`src/rtl/decode_stage.sv`:
```
// Registered RV32I+M/Zicsr decode stage: valid/ready input, one-entry output register,
// load-use interlock, flush and a saturating stall counter.
module decode_stage #(
  parameter int unsigned XLEN        = 32,
  parameter bit          EN_M_EXT    = 1'b1,
  parameter bit          EN_CSR      = 1'b1,
  parameter int unsigned STALL_CNT_W = 16
) (
  input  logic                   clk,
  input  logic                   rst_n,
  input  logic                   flush_i,
  input  logic                   in_valid_i,
  output logic                   in_ready_o,
  input  logic [31:0]            inst_i,
  input  logic [XLEN-1:0]        inst_addr_i,
  output logic [4:0]             reg1_addr_o,
  output logic [4:0]             reg2_addr_o,
  input  logic [XLEN-1:0]        reg1_data_i,
  input  logic [XLEN-1:0]        reg2_data_i,
  output logic [11:0]            csr_rd_addr_o,
  input  logic [XLEN-1:0]        csr_data_i,
  output logic                   out_valid_o,
  input  logic                   out_ready_i,
  output logic [31:0]            inst_o,
  output logic [XLEN-1:0]        inst_addr_o,
  output logic [XLEN-1:0]        op1_o,
  output logic [XLEN-1:0]        op2_o,
  output logic [XLEN-1:0]        op1_jump_o,
  output logic [XLEN-1:0]        op2_jump_o,
  output logic [XLEN-1:0]        reg2_data_o,
  output logic                   reg_wr_en_o,
  output logic [4:0]             reg_wr_addr_o,
  output logic                   csr_wr_en_o,
  output logic [11:0]            csr_wr_addr_o,
  output logic [XLEN-1:0]        csr_rd_data_o,
  output logic                   illegal_o,
  output logic [STALL_CNT_W-1:0] stall_cnt_o
);

  localparam logic [6:0] OpcOpImm  = 7'b0010011;
  localparam logic [6:0] OpcOp     = 7'b0110011;
  localparam logic [6:0] OpcLoad   = 7'b0000011;
  localparam logic [6:0] OpcStore  = 7'b0100011;
  localparam logic [6:0] OpcBranch = 7'b1100011;
  localparam logic [6:0] OpcJal    = 7'b1101111;
  localparam logic [6:0] OpcJalr   = 7'b1100111;
  localparam logic [6:0] OpcLui    = 7'b0110111;
  localparam logic [6:0] OpcAuipc  = 7'b0010111;
  localparam logic [6:0] OpcSystem = 7'b1110011;

  logic [6:0] opcode;
  logic [2:0] funct3;
  logic [6:0] funct7;
  logic [4:0] rd, rs1, rs2;

  assign opcode = inst_i[6:0];
  assign funct3 = inst_i[14:12];
  assign funct7 = inst_i[31:25];
  assign rd     = inst_i[11:7];
  assign rs1    = inst_i[19:15];
  assign rs2    = inst_i[24:20];

  logic [XLEN-1:0] imm_i, imm_s, imm_b, imm_j, imm_u;

  assign imm_i = XLEN'($signed(inst_i[31:20]));
  assign imm_s = XLEN'($signed({inst_i[31:25], inst_i[11:7]}));
  assign imm_b = XLEN'($signed({inst_i[31], inst_i[7], inst_i[30:25], inst_i[11:8], 1'b0}));
  assign imm_j = XLEN'($signed({inst_i[31], inst_i[19:12], inst_i[20], inst_i[30:21], 1'b0}));
  assign imm_u = XLEN'($signed({inst_i[31:12], 12'b0}));

  logic            legal, use_rs1, use_rs2, wr_rd, is_csr;
  logic [XLEN-1:0] op1_d, op2_d, op1_jump_d, op2_jump_d, reg2_data_d, csr_rd_data_d;
  logic            reg_wr_en_d, csr_wr_en_d;
  logic [4:0]      reg_wr_addr_d;
  logic [11:0]     csr_wr_addr_d;

  always_comb begin
    legal         = 1'b0;
    use_rs1       = 1'b0;
    use_rs2       = 1'b0;
    wr_rd         = 1'b0;
    is_csr        = 1'b0;
    op1_d         = '0;
    op2_d         = '0;
    op1_jump_d    = '0;
    op2_jump_d    = '0;
    reg2_data_d   = '0;
    csr_rd_data_d = '0;
    case (opcode)
      OpcOpImm: begin
        use_rs1 = 1'b1;
        wr_rd   = 1'b1;
        op1_d   = reg1_data_i;
        op2_d   = imm_i;
        case (funct3)
          3'b001:  legal = (funct7 == 7'b0000000);
          3'b101:  legal = (funct7 == 7'b0000000) || (funct7 == 7'b0100000);
          default: legal = 1'b1;
        endcase
      end
      OpcOp: begin
        use_rs1 = 1'b1;
        use_rs2 = 1'b1;
        wr_rd   = 1'b1;
        op1_d   = reg1_data_i;
        op2_d   = reg2_data_i;
        legal   = (funct7 == 7'b0000000)
               || ((funct7 == 7'b0100000) && ((funct3 == 3'b000) || (funct3 == 3'b101)))
               || ((funct7 == 7'b0000001) && EN_M_EXT);
      end
      OpcLoad: begin
        use_rs1 = 1'b1;
        wr_rd   = 1'b1;
        op1_d   = reg1_data_i;
        op2_d   = imm_i;
        legal   = (funct3 != 3'b011) && (funct3 != 3'b110) && (funct3 != 3'b111);
      end
      OpcStore: begin
        use_rs1     = 1'b1;
        use_rs2     = 1'b1;
        op1_d       = reg1_data_i;
        op2_d       = imm_s;
        reg2_data_d = reg2_data_i;
        legal       = (funct3 == 3'b000) || (funct3 == 3'b001) || (funct3 == 3'b010);
      end
      OpcBranch: begin
        use_rs1    = 1'b1;
        use_rs2    = 1'b1;
        op1_d      = reg1_data_i;
        op2_d      = reg2_data_i;
        op1_jump_d = inst_addr_i;
        op2_jump_d = imm_b;
        legal      = (funct3 != 3'b010) && (funct3 != 3'b011);
      end
      OpcJal: begin
        wr_rd      = 1'b1;
        op1_d      = inst_addr_i;
        op2_d      = XLEN'(32'd4);
        op1_jump_d = inst_addr_i;
        op2_jump_d = imm_j;
        legal      = 1'b1;
      end
      OpcJalr: begin
        use_rs1    = 1'b1;
        wr_rd      = 1'b1;
        op1_d      = inst_addr_i;
        op2_d      = XLEN'(32'd4);
        op1_jump_d = reg1_data_i;
        op2_jump_d = imm_i;
        legal      = (funct3 == 3'b000);
      end
      OpcLui: begin
        wr_rd = 1'b1;
        op2_d = imm_u;
        legal = 1'b1;
      end
      OpcAuipc: begin
        wr_rd = 1'b1;
        op1_d = inst_addr_i;
        op2_d = imm_u;
        legal = 1'b1;
      end
      OpcSystem: begin
        is_csr        = EN_CSR && (funct3 != 3'b000) && (funct3 != 3'b100);
        legal         = is_csr;
        wr_rd         = 1'b1;
        // funct3[2] selects the immediate (zimm) form, which reads no register
        use_rs1       = !funct3[2];
        op1_d         = funct3[2] ? XLEN'(rs1) : reg1_data_i;
        op2_d         = csr_data_i;
        csr_rd_data_d = csr_data_i;
      end
      default: ;
    endcase
    if (!legal) begin
      use_rs1       = 1'b0;
      use_rs2       = 1'b0;
      wr_rd         = 1'b0;
      is_csr        = 1'b0;
      op1_d         = '0;
      op2_d         = '0;
      op1_jump_d    = '0;
      op2_jump_d    = '0;
      reg2_data_d   = '0;
      csr_rd_data_d = '0;
    end
  end

  assign reg_wr_en_d   = wr_rd && (rd != 5'd0);
  assign reg_wr_addr_d = reg_wr_en_d ? rd : 5'd0;
  assign csr_wr_en_d   = is_csr;
  assign csr_wr_addr_d = is_csr ? inst_i[31:20] : 12'd0;

  assign reg1_addr_o   = use_rs1 ? rs1 : 5'd0;
  assign reg2_addr_o   = use_rs2 ? rs2 : 5'd0;
  assign csr_rd_addr_o = csr_wr_addr_d;

  logic                   out_valid_q, out_valid_d;
  logic [31:0]            inst_q;
  logic [XLEN-1:0]        inst_addr_q, op1_q, op2_q, op1_jump_q, op2_jump_q;
  logic [XLEN-1:0]        reg2_data_q, csr_rd_data_q;
  logic                   reg_wr_en_q, csr_wr_en_q, illegal_q;
  logic [4:0]             reg_wr_addr_q;
  logic [11:0]            csr_wr_addr_q;
  logic [STALL_CNT_W-1:0] stall_cnt_q, stall_cnt_d;
  logic                   hazard, accept;

  // Unused source addresses decode to 0 and a held write never targets x0, so 0 never matches.
  assign hazard = out_valid_q && (inst_q[6:0] == OpcLoad) && reg_wr_en_q
               && ((reg1_addr_o == reg_wr_addr_q) || (reg2_addr_o == reg_wr_addr_q));

  assign in_ready_o = (!out_valid_q || out_ready_i) && !hazard && !flush_i;
  assign accept     = in_valid_i && in_ready_o;

  always_comb begin
    out_valid_d = out_valid_q;
    if (flush_i) begin
      out_valid_d = 1'b0;
    end else if (accept) begin
      out_valid_d = 1'b1;
    end else if (out_ready_i) begin
      out_valid_d = 1'b0;
    end
    stall_cnt_d = stall_cnt_q;
    if (in_valid_i && hazard && !flush_i && (stall_cnt_q != '1)) begin
      stall_cnt_d = stall_cnt_q + STALL_CNT_W'(1);
    end
  end

  always_ff @(posedge clk or negedge rst_n) begin
    if (!rst_n) begin
      out_valid_q <= 1'b0;
      stall_cnt_q <= '0;
    end else begin
      out_valid_q <= out_valid_d;
      stall_cnt_q <= stall_cnt_d;
    end
  end

  always_ff @(posedge clk or negedge rst_n) begin
    if (!rst_n) begin
      inst_q        <= '0;
      inst_addr_q   <= '0;
      op1_q         <= '0;
      op2_q         <= '0;
      op1_jump_q    <= '0;
      op2_jump_q    <= '0;
      reg2_data_q   <= '0;
      reg_wr_en_q   <= 1'b0;
      reg_wr_addr_q <= '0;
      csr_wr_en_q   <= 1'b0;
      csr_wr_addr_q <= '0;
      csr_rd_data_q <= '0;
      illegal_q     <= 1'b0;
    end else if (accept) begin
      inst_q        <= inst_i;
      inst_addr_q   <= inst_addr_i;
      op1_q         <= op1_d;
      op2_q         <= op2_d;
      op1_jump_q    <= op1_jump_d;
      op2_jump_q    <= op2_jump_d;
      reg2_data_q   <= reg2_data_d;
      reg_wr_en_q   <= reg_wr_en_d;
      reg_wr_addr_q <= reg_wr_addr_d;
      csr_wr_en_q   <= csr_wr_en_d;
      csr_wr_addr_q <= csr_wr_addr_d;
      csr_rd_data_q <= csr_rd_data_d;
      illegal_q     <= !legal;
    end
  end

  assign out_valid_o   = out_valid_q;
  assign inst_o        = inst_q;
  assign inst_addr_o   = inst_addr_q;
  assign op1_o         = op1_q;
  assign op2_o         = op2_q;
  assign op1_jump_o    = op1_jump_q;
  assign op2_jump_o    = op2_jump_q;
  assign reg2_data_o   = reg2_data_q;
  assign reg_wr_en_o   = reg_wr_en_q;
  assign reg_wr_addr_o = reg_wr_addr_q;
  assign csr_wr_en_o   = csr_wr_en_q;
  assign csr_wr_addr_o = csr_wr_addr_q;
  assign csr_rd_data_o = csr_rd_data_q;
  assign illegal_o     = illegal_q;
  assign stall_cnt_o   = stall_cnt_q;

endmodule

```
`config.mk`:
```
export PLATFORM = asap7
export DESIGN_NAME = decode_stage
export DESIGN_NICKNAME = d
export VERILOG_FILES = /design/src/rtl/decode_stage.sv
export SDC_FILE = /design/constraint.sdc
export NUM_CORES = 1
export LEC_CHECK = 0
export ABC_AREA = 1
export BUFFER_PORTS_ARGS = -buffer_cell BUFx2_ASAP7_75t_R
export CAP_MARGIN = 20
export CORE_ASPECT_RATIO = 1.2
export CORE_MARGIN = 1.2
export CORE_UTILIZATION = 40
export CORNER = TC
export CTS_CLUSTER_DIAMETER = 30
export DETAILED_ROUTE_END_ITERATION = 8
export PLACE_DENSITY_LB_ADDON = 0.12
export SYNTH_ARGS = -nofsm -noshare
export SYNTH_HDL_FRONTEND = slang
export SYNTH_SLANG_ARGS = --single-unit
```
`constraint.sdc`:
```
# times in ps, capacitances in fF
create_clock -name clk -period 528 [get_ports clk]
set_input_delay 105.6 -clock clk [delete_from_list [all_inputs] [get_ports clk]]
set_output_delay 105.6 -clock clk [all_outputs]
set_load 1 [all_outputs]
```
Word level (Yosys, flattened, before mapping)
Index checks and enable logic that the tools add are counted.
W data, S select, Z words.

storage, ports and cells
  flip-flop bits (word level) = 293
  input port bits = 165
  logic and storage cells = 114
  output and inout bits = 316

operators by class
  equal/unequal tests = 24
  add/subtract/negate cells = 1
  reduce and logical (&&, ||, !) cells = 44
  muxes and demuxes = 30

operators with widths
  kind                     count
  $mux W32                 9
  $pmux W32 S3             2
  $pmux W32 S6             1
  $pmux W32 S2             1
  $eq A7 B6 Y1 const B     4
  $eq A7 B7 Y1 const B     4
  $add A16 B1 Y16 const B  1
  $ne A16 B16 Y1 const B   1
  $logic_and A1 B1 Y1      15
  $mux W5                  3
  $eq A7 B2 Y1 const B     2
  $eq A7 B5 Y1 const B     2
  $mux W12                 1
  $eq A5 B5 Y1             2
  $mux W1                  10
  $reduce_or A2 Y1         5
  $ne A3 B3 Y1 const B     3
  $reduce_or A3 Y1         3
  $logic_or A1 B1 Y1       8
  $pmux W1 S8              1
  $reduce_or A8 Y1         1
  $eq A7 B1 Y1 const B     1
  $logic_not A7 Y1         1
  $ne A3 B2 Y1 const B     2
  10 further kinds         16

Depth between registers and ports, before layout
Gate-level depths: netlist of run 1.

  depth in word-level cells = 17
  mapped depth = 21
  depth with buffers taken out = 18

Worst setup path before layout of run 1
No wires, ideal clock.

  path type = input to output
  start point = input port inst_i[6]
  end point = output port in_ready_o
  required time = 422.4 ps
  stages = 15
  buffers on the path = 2
  slack = -48.3 ps
  arrival = 470.7 ps
  cells stage by stage = BUFx3 -> INVx4 -> NOR3x2 -> NAND2x1 -> AND2x4 -> INVx3 -> NOR2x2 -> AOI21x1 -> NAND2x1 -> XOR2x2 -> NOR2x1 -> NAND3x1 -> NAND2x1 -> AOI21x1 -> BUFx2

on the way
  word-level cells in the longest chain between the ends = 11
  elaborated cells between the ends (all ways) = 27
  classes of those cells = eq/ne (12); mux (7); reduce/logical (8)

RTL lines
  item                                                            RTL line  text
  start, declared                                                 14        input logic [31:0] inst_i,
  $eq A7 B7 Y1 (tied with other cells)                            89        case (opcode)
  $reduce_or A3 Y1 (no line) or $reduce_or A6 Y1 (tied branches)  n/a
  $pmux W1 S8 (tied with other cells)                             89
  $mux W1                                                         175       if (!legal) begin
  $mux W5 (on tied branches)                                      194, 195
  $eq A5 B5 Y1                                                    210       && ((reg1_addr_o == reg_wr_addr_q) || (reg2_addr_o == reg_wr_addr_q));
  $logic_or A1 B1 Y1 *                                            210
  $logic_and A1 B1 Y1 *                                           210
  $logic_not A1 Y1 *                                              212       assign in_ready_o = (!out_valid_q || out_ready_i) && !hazard && !flush_i;
  $logic_and A1 B1 Y1 * (2 in series)                             212
  end, declared                                                   13        output logic in_ready_o,

Every way passes the cells marked *; elsewhere a longest branch is shown, timed or not.

Final worst setup path of run 1
  start point = input port inst_i[1]
  end point = output port in_ready_o

Same word-level chain as after synthesis.

==> impl_metrics.env, run 1 <==
export IMPL_grt_pass1_wl_um=12900
export IMPL_num_antenna_cells=0
export IMPL_slew_headroom_pct=2.94
export IMPL_synth_seq_cells=282
export IMPL_p_clk_share_pct=41.6
export IMPL_endpoint_kind="primary output"
export IMPL_synth_cells=2147
export IMPL_path_max_fanout=8
export IMPL_start_kind="input pin"
export IMPL_min_path_type="in2async"
export IMPL_dieArea_um2=877
export IMPL_rsz0062_at_grt="true"
export IMPL_yosys_top_cells_count="339 x INVx1, 323 x OAI21x1, 296 x NAND2x1"
export IMPL_fmax_mhz=1890
export IMPL_vias_per_cell=7.31
export IMPL_ys_flop_type="DFFASRHQNx1"
export IMPL_place_congestion=0.588
export IMPL_power_density_mw_per_mm2=3490
export IMPL_synth_area_top_cells="DFFASRHQNx1 36%, NAND3x1 15%, OAI21x1 13%"
export IMPL_wire_per_inst_um=2.85
export IMPL_stdcell_area_um2=361
export IMPL_wl_um=8940
export IMPL_required_ps=422
export IMPL_num_vias=22900
export IMPL_core_area_um2=729
export IMPL_io_pins=481
export IMPL_violations="negative setup slack"
export IMPL_p_leak_nw=287
export IMPL_clk_pin_slew_ps=17
export IMPL_ir_drop_uv=2090
export IMPL_clk_latency_ps=91
export IMPL_worst_slack_ps=-2.00
export IMPL_power_frac_comb_pct=25.2
export IMPL_hold_viol_final=0
export IMPL_slew_viol_final=0
export IMPL_die_height_um=32.2
export IMPL_grt_util_all_layers_pct=11.9
export IMPL_start_util_pct=40.6
export IMPL_cts_root_buffer="BUFx8"
export IMPL_rows=109
export IMPL_arrival_ps=424
export IMPL_cap_violations=0
export IMPL_placed_area_um2=351
export IMPL_cts_buffers_inserted=18
export IMPL_ant_nets=0
export IMPL_fin_crit_sh_pct=100
export IMPL_dp_slack_ps=-42.7
export IMPL_syn_area_per_cell_um2=0.138
export IMPL_dp_final_hpwl_um=6930
export IMPL_cts_sinks=282
export IMPL_hold_ws_ps=21.3
export IMPL_skew_ps=9.46
export IMPL_ys_seq_area_share_pct=36.1
export IMPL_p_int_w=0.000788
export IMPL_pwr_share_seq_pct=33.2
export IMPL_synth_area_um2=296
export IMPL_yosys_warnings=1
export IMPL_ys_types=41
export IMPL_instances_no_fill=3139
export IMPL_synth_top_cell_area_share_pct=36.1
export IMPL_cts_tree="done"
export IMPL_r2r_cells=16
export IMPL_grt_pass1_vias=20600
export IMPL_synth_area_leader_cell="DFFASRHQNx1"
export IMPL_layout_drive_gt1_share_pct=29.5
export IMPL_yosysMostFrequentCell="INVx1"
export IMPL_overflow=0
export IMPL_fin_crit_ps=530
export IMPL_path_class="in2out"
export IMPL_setup_violations_final=1
export IMPL_p_sw_w=0.000470
export IMPL_die_x_um=27.2
export IMPL_ctsHoldBuffers=0
export IMPL_dr_pass1_iters=4
export IMPL_htreeDepth=1
export IMPL_drt_drc_violations_left=0
export IMPL_switching_share_pct=37.4
export IMPL_finalNetCount=3074
export IMPL_dp_cells=3094
export IMPL_async_reset_ff_share_pct=100
export IMPL_syn2layout_area_growth_pct=21.7
export IMPL_grt_max_degree=165
export IMPL_dr_first_iter_drc_count=520
export IMPL_port_buffers=480
export IMPL_tightestPinTransition_ps=311
export IMPL_status="finished, violations left"
export IMPL_ctsLongestPathBuffers=3
[cells by family (layout without fill, tap and decap cells)]
group	after synthesis	in the layout	synth area share [%]
XOR/XNOR	18	18	0.975
AND/OR/NAND/NOR	832	832	32.3
AO/OA/AOI/OAI	479	479	19.1
buffers and inverters	535	1028	11.5
other	1	282	0.0148
flip-flops	282	282	36.1
[stage by stage]
| stage | util, % | setup TNS (ps) | power, W |
|---|---|---|---|
| floorplan | - | -2542 | 0.000637 |
| global placement | 48.1 | -7488 | 0.000739 |
| detailed placement | 48.1 | -9211 | 0.000740 |
| CTS | 49.3 | -2.58 | 0.00126 |
| global route | 49.4 | -16.7 | 0.00130 |
| finish | 49.4 | -2.00 | 0.00126 |
[power by group through the flow]
stage	clock network (W)	logic [W]	registers (W)
global placement	0	0.000312	0.000427
floorplan	0	0.000212	0.000426
global route	0.000549	0.000332	0.000417
CTS	0.000528	0.000316	0.000418
detailed placement	0	0.000313	0.000427
finish	0.000524	0.000317	0.000417
[worst max-delay path: stages]
cell     delay, ps
BUFx3           22
NAND2x2         16
NOR2x2          28
NAND3x1         36
AND2x4          30
INVx4            8
NOR2x2          11
AOI21x1         17
BUFx3           25
NAND2x1         13
XOR2x2          33
NAND3x1         19
NAND2x1         14
AOI21x1         17
BUFx3           23
[flip-flops by register name, indices dropped and copies added, names as in the netlist]
signal         count
csr_rd_data_o     32
inst_addr_o       32
inst_o            32
op1_jump_o        32
op1_o             32
op2_o             32
reg2_data_o       32
op2_jump_o        21
stall_cnt_o       16
csr_wr_addr_o     12
reg_wr_addr_o      5
csr_wr_en_o        1
illegal_o          1
out_valid_o        1
reg_wr_en_o        1
[metal layers]
layer / vias up / global-route usage, % / wire (um)
M6: 0 / 0 / 7
M4: 279 / 4.53 / 1100
M2: 13000 / 27.6 / 3310
M5: 2 / 2.43 / 310
M3: 1499 / 23.5 / 4210
M1: 8173 / - / -
M7: - / 0 / 0
[placed cells by master, fill, tap and decap left out, drive strengths merged]
cell type / n
BUF: 679
INV: 349
OAI21: 323
NAND2: 318
DFFASRHQN: 282
TIEHI: 282
NAND3: 281
AND2: 81
NOR2: 72
AND3: 66
AO32: 44
AO22: 38
OA21: 24
AOI21: 17
XOR2: 17
AO221: 17
OA211: 6
AO21: 6
NOR3: 5
OR3: 3
AND5: 3
AOI22: 2
AND4: 2
OAI22: 1
OR4: 1
XNOR2: 1
AO31: 1
[final timing paths]
kind / start / endpoint / slack (ps)
max: inst_i[1] / in_ready_o / -2
min: rst_n / reg2_data_o[5] / 21
max reg2reg: stall_cnt_o[0] / stall_cnt_o[8] / 61
min reg2reg: csr_rd_data_o[20] / csr_rd_data_o[20] / 66
max in group asynchronous: rst_n / op2_jump_o[14] / 321
min in group clk: out_ready_i / out_valid_o / 40
[cell type report]
type | instances | area, um2
tie | 282 | 12.3
sequential | 282 | 107
inverter | 343 | 15.3
tap | 218 | 6.36
fill | 3879 | 369
clock inverter | 6 | 0.627
clock buffer | 26 | 6.79
multi-input combinational | 1329 | 156
timing repair buffer | 653 | 56.5
[what timing repair did]
action / in CTS / in global routing
endpoints found under the setup margin: 1 / 1
setup buffers: 8 / 4
pin swaps: 18 / 3
resized for setup: 18 / 0
Note: power is estimated with default switching activity, not from simulation.
==> run 2, diff against run 1 <==
MAX_ROUTING_LAYER = M5   (was not set)
==> run 2 against run 1 <==
Effect of this change: the run ends with max-slew violations unresolved; critical path depth is 1 higher; worst setup slack better by 5.0 ps; count of clock-buffer cells in the layout stayed put; non-clock buffer count is 8 higher; sequential cell count stayed put; final cell count is 0.25% higher; combinational power hardly changed; sequential power hardly changed; via count is 0.49% higher; register-to-register slack hardly changed; largest cell class unchanged.
==> impl_metrics.env, run 2 (synthesized netlist as in run 1, its figures left out) <==
export IMPL_status="finished, violations left"
export IMPL_violations="max-slew violations"
export IMPL_pwr_share_seq_pct=33.3
export IMPL_r2r_slack_ps=62
export IMPL_power_frac_comb_pct=25.4
export IMPL_layout_drive_gt1_share_pct=29.8
export IMPL_finalNetCount=3082
export IMPL_final_cell_mix="472 x BUFx2, 330 x INVx1, 323 x OAI21x1, 291 x NAND2x1"
export IMPL_r2r_start="stall_cnt_o[0]"
export IMPL_r2r_end="stall_cnt_o[1]"
export IMPL_r2r_cells=16
export IMPL_cap_violations=0
export IMPL_place_congestion=0.650
export IMPL_hold_viol_final=0
export IMPL_mostFrequentLayoutCell="BUFx2"
export IMPL_cts_root_buffer="BUFx8"
export IMPL_path_max_fanout=8
export IMPL_rsz0062_at_grt="true"
export IMPL_slew_viol_final=102
export IMPL_tightestPinTransition_ps=431
export IMPL_ctsLongestPathBuffers=3
export IMPL_crit_start="inst_i[2]"
export IMPL_port_buffers=480
export IMPL_cts_buffers_inserted=18
export IMPL_p_int_w=0.000786
export IMPL_stdcell_area_um2=362
export IMPL_die_height_um=32.2
export IMPL_grt_pass1_wl_um=12900
export IMPL_wl_m4_um=1070
export IMPL_core_area_um2=729
export IMPL_skew_ps=7.55
export IMPL_cts_tree="done"
export IMPL_dieArea_um2=877
export IMPL_wire_per_inst_um=2.83
export IMPL_m2_length_um=3330
export IMPL_grt_util_all_layers_pct=15.4
export IMPL_placed_area_um2=350
export IMPL_rows=109
export IMPL_endpoint_kind="primary output"
export IMPL_htreeDepth=1
export IMPL_dp_slack_ps=-45.1
export IMPL_syn2layout_area_growth_pct=22.3
export IMPL_power_density_mw_per_mm2=3460
export IMPL_fillCellCount=3926
export IMPL_overflow=0
export IMPL_cts_sinks=282
export IMPL_grt_max_degree=165
export IMPL_clk_latency_ps=89
export IMPL_dp_final_hpwl_um=6850
export IMPL_final_util_pct=49.7
export IMPL_power_w=0.00125
export IMPL_fin_crit_ps=525
export IMPL_start_kind="input pin"
export IMPL_p_leak_nw=290
export IMPL_fin_crit_sh_pct=99.4
export IMPL_num_vias=23000
export IMPL_arrival_ps=419
export IMPL_drt_drc_violations_left=0
export IMPL_ir_drop_uv=2030
export IMPL_ctsHoldBuffers=0
export IMPL_clk_pin_slew_ps=17
export IMPL_hold_ws_ps=17.7
export IMPL_fmax_mhz=1900
export IMPL_setup_violations_final=0
export IMPL_wl_um=8910
export IMPL_grt_pass1_vias=20700
export IMPL_dr_pass1_iters=6
export IMPL_p_clk_share_pct=41.3
export IMPL_ant_nets=0
export IMPL_p_sw_w=0.000466
export IMPL_num_antenna_cells=0
export IMPL_die_x_um=27.2
export IMPL_slew_headroom_pct=-34.7
export IMPL_min_path_type="in2async"
export IMPL_switching_share_pct=37.2
export IMPL_path_class="in2out"
export IMPL_m3_length_um=4090
export IMPL_io_pins=481
export IMPL_dr_first_iter_drc_count=546
export IMPL_required_ps=422
export IMPL_vias_per_cell=7.32
export IMPL_start_util_pct=40.6
export IMPL_worst_slack_ps=3.00
==> run 2: changes by cell type in the layout (fill, tap and decap cells not counted), sizes merged <==
cell / delta
CKINVDC: +1
INV: -1
BUF: +8
==> run 2: routing by layer <==
layer | global-route usage [%] | share of wire (%)
M7 | - | 0
M6 | - | 0
M5 | 3.20 | 4.7
M4 | 3.94 | 12
M3 | 23.0 | 46
M2 | 28.1 | 37
==> run 2: power by group through the flow <==
stage	logic [W]	clock network [W]	registers, W
finish	0.000319	0.000517	0.000417
detailed placement	0.000310	0	0.000427
global route	0.000334	0.000541	0.000418
floorplan	0.000212	0	0.000426
CTS	0.000313	0.000524	0.000418
global placement	0.000309	0	0.000427
==> run 2: worst max path at each step <==
| stage | endpoint | depth (start not counted) |
|---|---|---|
| 2_1_floorplan | in_ready_o | 15 |
| 3_3_place_gp | op1_jump_o[30] | 19 |
| 3_5_place_dp | op1_jump_o[5] | 19 |
| 4_1_cts | in_ready_o | 17 |
| 5_1_grt | in_ready_o | 16 |
| 6_report | in_ready_o | 16 |
==> run 2: critical path, stage by stage <==
cell and delay, ps:
BUFx12f 14, NOR2x2 10, INVx2 10, NOR2x2 28
NAND3x2 34, BUFx3 23, OAI21x1 18, OAI21x1 20
BUFx6f 23, OAI21x1 11, NAND2x1 18, NOR2x1 19
NAND3x1 20, NAND2x1 15, AOI21x1 17, BUFx3 24
==> run 2: repair_timing <==
action                     CTS  global route
pin swaps                   18            20
setup buffers               12            11
setup endpoints to repair    1             1
gates resized for setup     18            16
==> run 2: through the flow <==
stage	TNS [ps]	cells
after global routing	-12.2	3147
after detailed placement	-9270	3089
after floorplan	-2542	2428
after global placement	-8100	3089
after CTS	0	3133
final	0	3147
==> run 2: layout make-up <==
cell class / count / area [um2] / area share [%]
clock buffer: 26 / 6.77 / 1.87
clock inverter: 6 / 0.744 / 0.205
inverter: 343 / 15.4 / 4.24
multi-input combinational: 1329 / 156 / 43.0
sequential: 282 / 107 / 29.5
tap: 218 / 6.36 / 1.75
tie: 282 / 12.3 / 3.41
timing repair buffer: 661 / 57.9 / 16.0
==> run 3, diff against run 2 <==
CORE_ASPECT_RATIO = not set   (was 1.2)
CORE_MARGIN = 1.5   (was 1.2)
==> run 3 against run 2 <==
Effect of this change: the flow now finishes without violations; clock skew is 4.1 ps higher; non-clock buffer count is 8 lower; critical path depth grew 1; power fell by 0.70%; global-route usage down 0.31 points; via count is 0.95% higher; first-iteration DRC count decreased by 23%; clock power decreased by 2%; combinational power hardly changed; maximum frequency rose by 0.21%; critical endpoint unchanged; largest power group unchanged.
==> impl_metrics.env, run 3 (synthesized netlist as in run 1, its figures left out) <==
export IMPL_min_path_type="in2async"
export IMPL_skew_ps=11.7
export IMPL_power_density_mw_per_mm2=3440
export IMPL_use_m2_pct=29.1
export IMPL_placed_area_um2=350
export IMPL_ant_nets=0
export IMPL_num_vias=23300
export IMPL_hold_ws_ps=13.3
export IMPL_drt_drc_violations_left=0
export IMPL_dp_slack_ps=-55.8
export IMPL_setup_violations_final=0
export IMPL_wire_per_inst_um=2.89
export IMPL_wl_um=9160
export IMPL_die_x_um=30.2
export IMPL_clk_latency_ps=95
export IMPL_dr_pass1_iters=5
export IMPL_layout_drive_gt1_share_pct=29.9
export IMPL_path_class="in2out"
export IMPL_mostFrequentLayoutCell="BUFx2"
export IMPL_final_util_pct=49.3
export IMPL_critical_path_max_stage_delay_ps=28
export IMPL_p_leak_nw=288
export IMPL_cts_tree="done"
export IMPL_grt_busiest_layer="M2"
export IMPL_final_cell_mix="472 x BUFx2, 330 x INVx1, 323 x OAI21x1, 288 x NAND2x1"
export IMPL_slew_headroom_pct=10.4
export IMPL_grt_use_m4_pct=3.86
export IMPL_ctsLongestPathBuffers=3
export IMPL_cap_violations=0
export IMPL_overflow=0
export IMPL_critPathSlowestCell="BUFx6f"
export IMPL_syn2layout_area_growth_pct=22.2
export IMPL_place_congestion=0.618
export IMPL_use_m3_pct=21.3
export IMPL_dr_first_iter_drc_count=418
export IMPL_cts_root_buffer="BUFx8"
export IMPL_fin_crit_sh_pct=99.2
export IMPL_stdcell_area_um2=362
export IMPL_port_buffers=480
export IMPL_tightestPinTransition_ps=287
export IMPL_grt_util_all_layers_pct=15.1
export IMPL_arrival_ps=418
export IMPL_power_w=0.00124
export IMPL_path_max_fanout=5
export IMPL_cts_sinks=282
export IMPL_start_kind="input pin"
export IMPL_rows=100
export IMPL_start_util_pct=40.4
export IMPL_worst_slack_ps=4.07
export IMPL_fin_crit_ps=524
export IMPL_grt_max_degree=93
export IMPL_die_height_um=30.2
export IMPL_vias_per_cell=7.33
export IMPL_finalNetCount=3075
export IMPL_r2r_slack_ps=87
export IMPL_grt_pass1_vias=20400
export IMPL_dieArea_um2=913
export IMPL_required_ps=422
export IMPL_cts_buffers_inserted=19
export IMPL_cp_cell_sequence="BUFx12f, NOR2x2, INVx2, NOR2x2, BUFx6f, NAND2x2, OA21x2, AND2x4, AOI21x1, BUFx6f, NAND3x1, NAND2x1, NOR2x1, NAND3x1, NAND2x1, AOI21x1, BUFx3"
export IMPL_grt_pass1_wl_um=13300
export IMPL_clk_pin_slew_ps=15
export IMPL_hold_viol_final=0
export IMPL_num_antenna_cells=0
export IMPL_core_area_um2=733
export IMPL_ir_drop_uv=3570
export IMPL_fmax_mhz=1910
export IMPL_dp_final_hpwl_um=6900
export IMPL_status="completed"
export IMPL_slew_viol_final=0
export IMPL_io_pins=481
export IMPL_htreeDepth=1
export IMPL_endpoint_kind="primary output"
export IMPL_rsz0062_at_grt="true"
[run 3: changes by cell type in the layout (fill, tap and decap cells not counted), sizes merged]
cell | previous run | this run
BUF | 687 | 678
INV | 348 | 350
CKINVDC | 1 | 0
[run 3: layer usage]
layer | wire, um | up-vias
M1 | - | 8172
M2 | 3620 | 13200
M3 | 4120 | 1634
M4 | 1030 | 297
M5 | 388 | 0
M6 | 0 | 0
M7 | 0 | -
[run 3: what timing repair did]
| action | CTS | global route |
|---|---|---|
| hold buffers | 0 | 0 |
| pin swaps | 26 | 18 |
| hold endpoints to repair | 0 | 0 |
| setup buffers | 14 | 8 |
| setup endpoints to repair | 1 | 1 |
| gates resized for setup | 22 | 15 |
[run 3: path summary, 6_finish.rpt]
path,end,start,cells past startpoint
setup reg to reg,stall_cnt_o[10],stall_cnt_o[0],16
hold / removal,stall_cnt_o[9],rst_n,1
max in group asynchronous,reg_wr_en_o,rst_n,2
min in group clk,out_valid_o,out_ready_i,3
setup / recovery,in_ready_o,inst_i[3],17
hold reg to reg,reg2_data_o[14],reg2_data_o[14],3
[run 3: worst max-delay path, delay by kind of cell]
| family | cells | cell delay (ps) |
|---|---|---|
| AOI/OAI and AO/OA | 3 | 66 |
| buffers and inverters | 5 | 101 |
| and+or+nand+nor | 9 | 139 |
[run 3: report_power, final]
part	internal [W]	switching, W
logic	0.000102	0.000216
clock network	0.000259	0.000249
registers	0.000409	0.00000812
[run 3: cell type report]
type | count | area [um2]
Clock buffer | 25 | 6.40
Clock inverter | 7 | 0.685
Fill cell | 3986 | 371
Inverter | 343 | 15.4
Multi-Input combinational cell | 1329 | 156
Sequential cell | 282 | 107
Tap cell | 251 | 7.32
Tie cell | 282 | 12.3
Timing Repair Buffer | 653 | 56.6
[run 3: stage by stage]
stage | std cells | setup TNS [ps]
after global routing | 3172 | -9.80
after CTS | 3162 | 0
final | 3172 | 0
after floorplan | 2428 | -2542
after global placement | 3116 | -11421
after detailed placement | 3116 | -12641
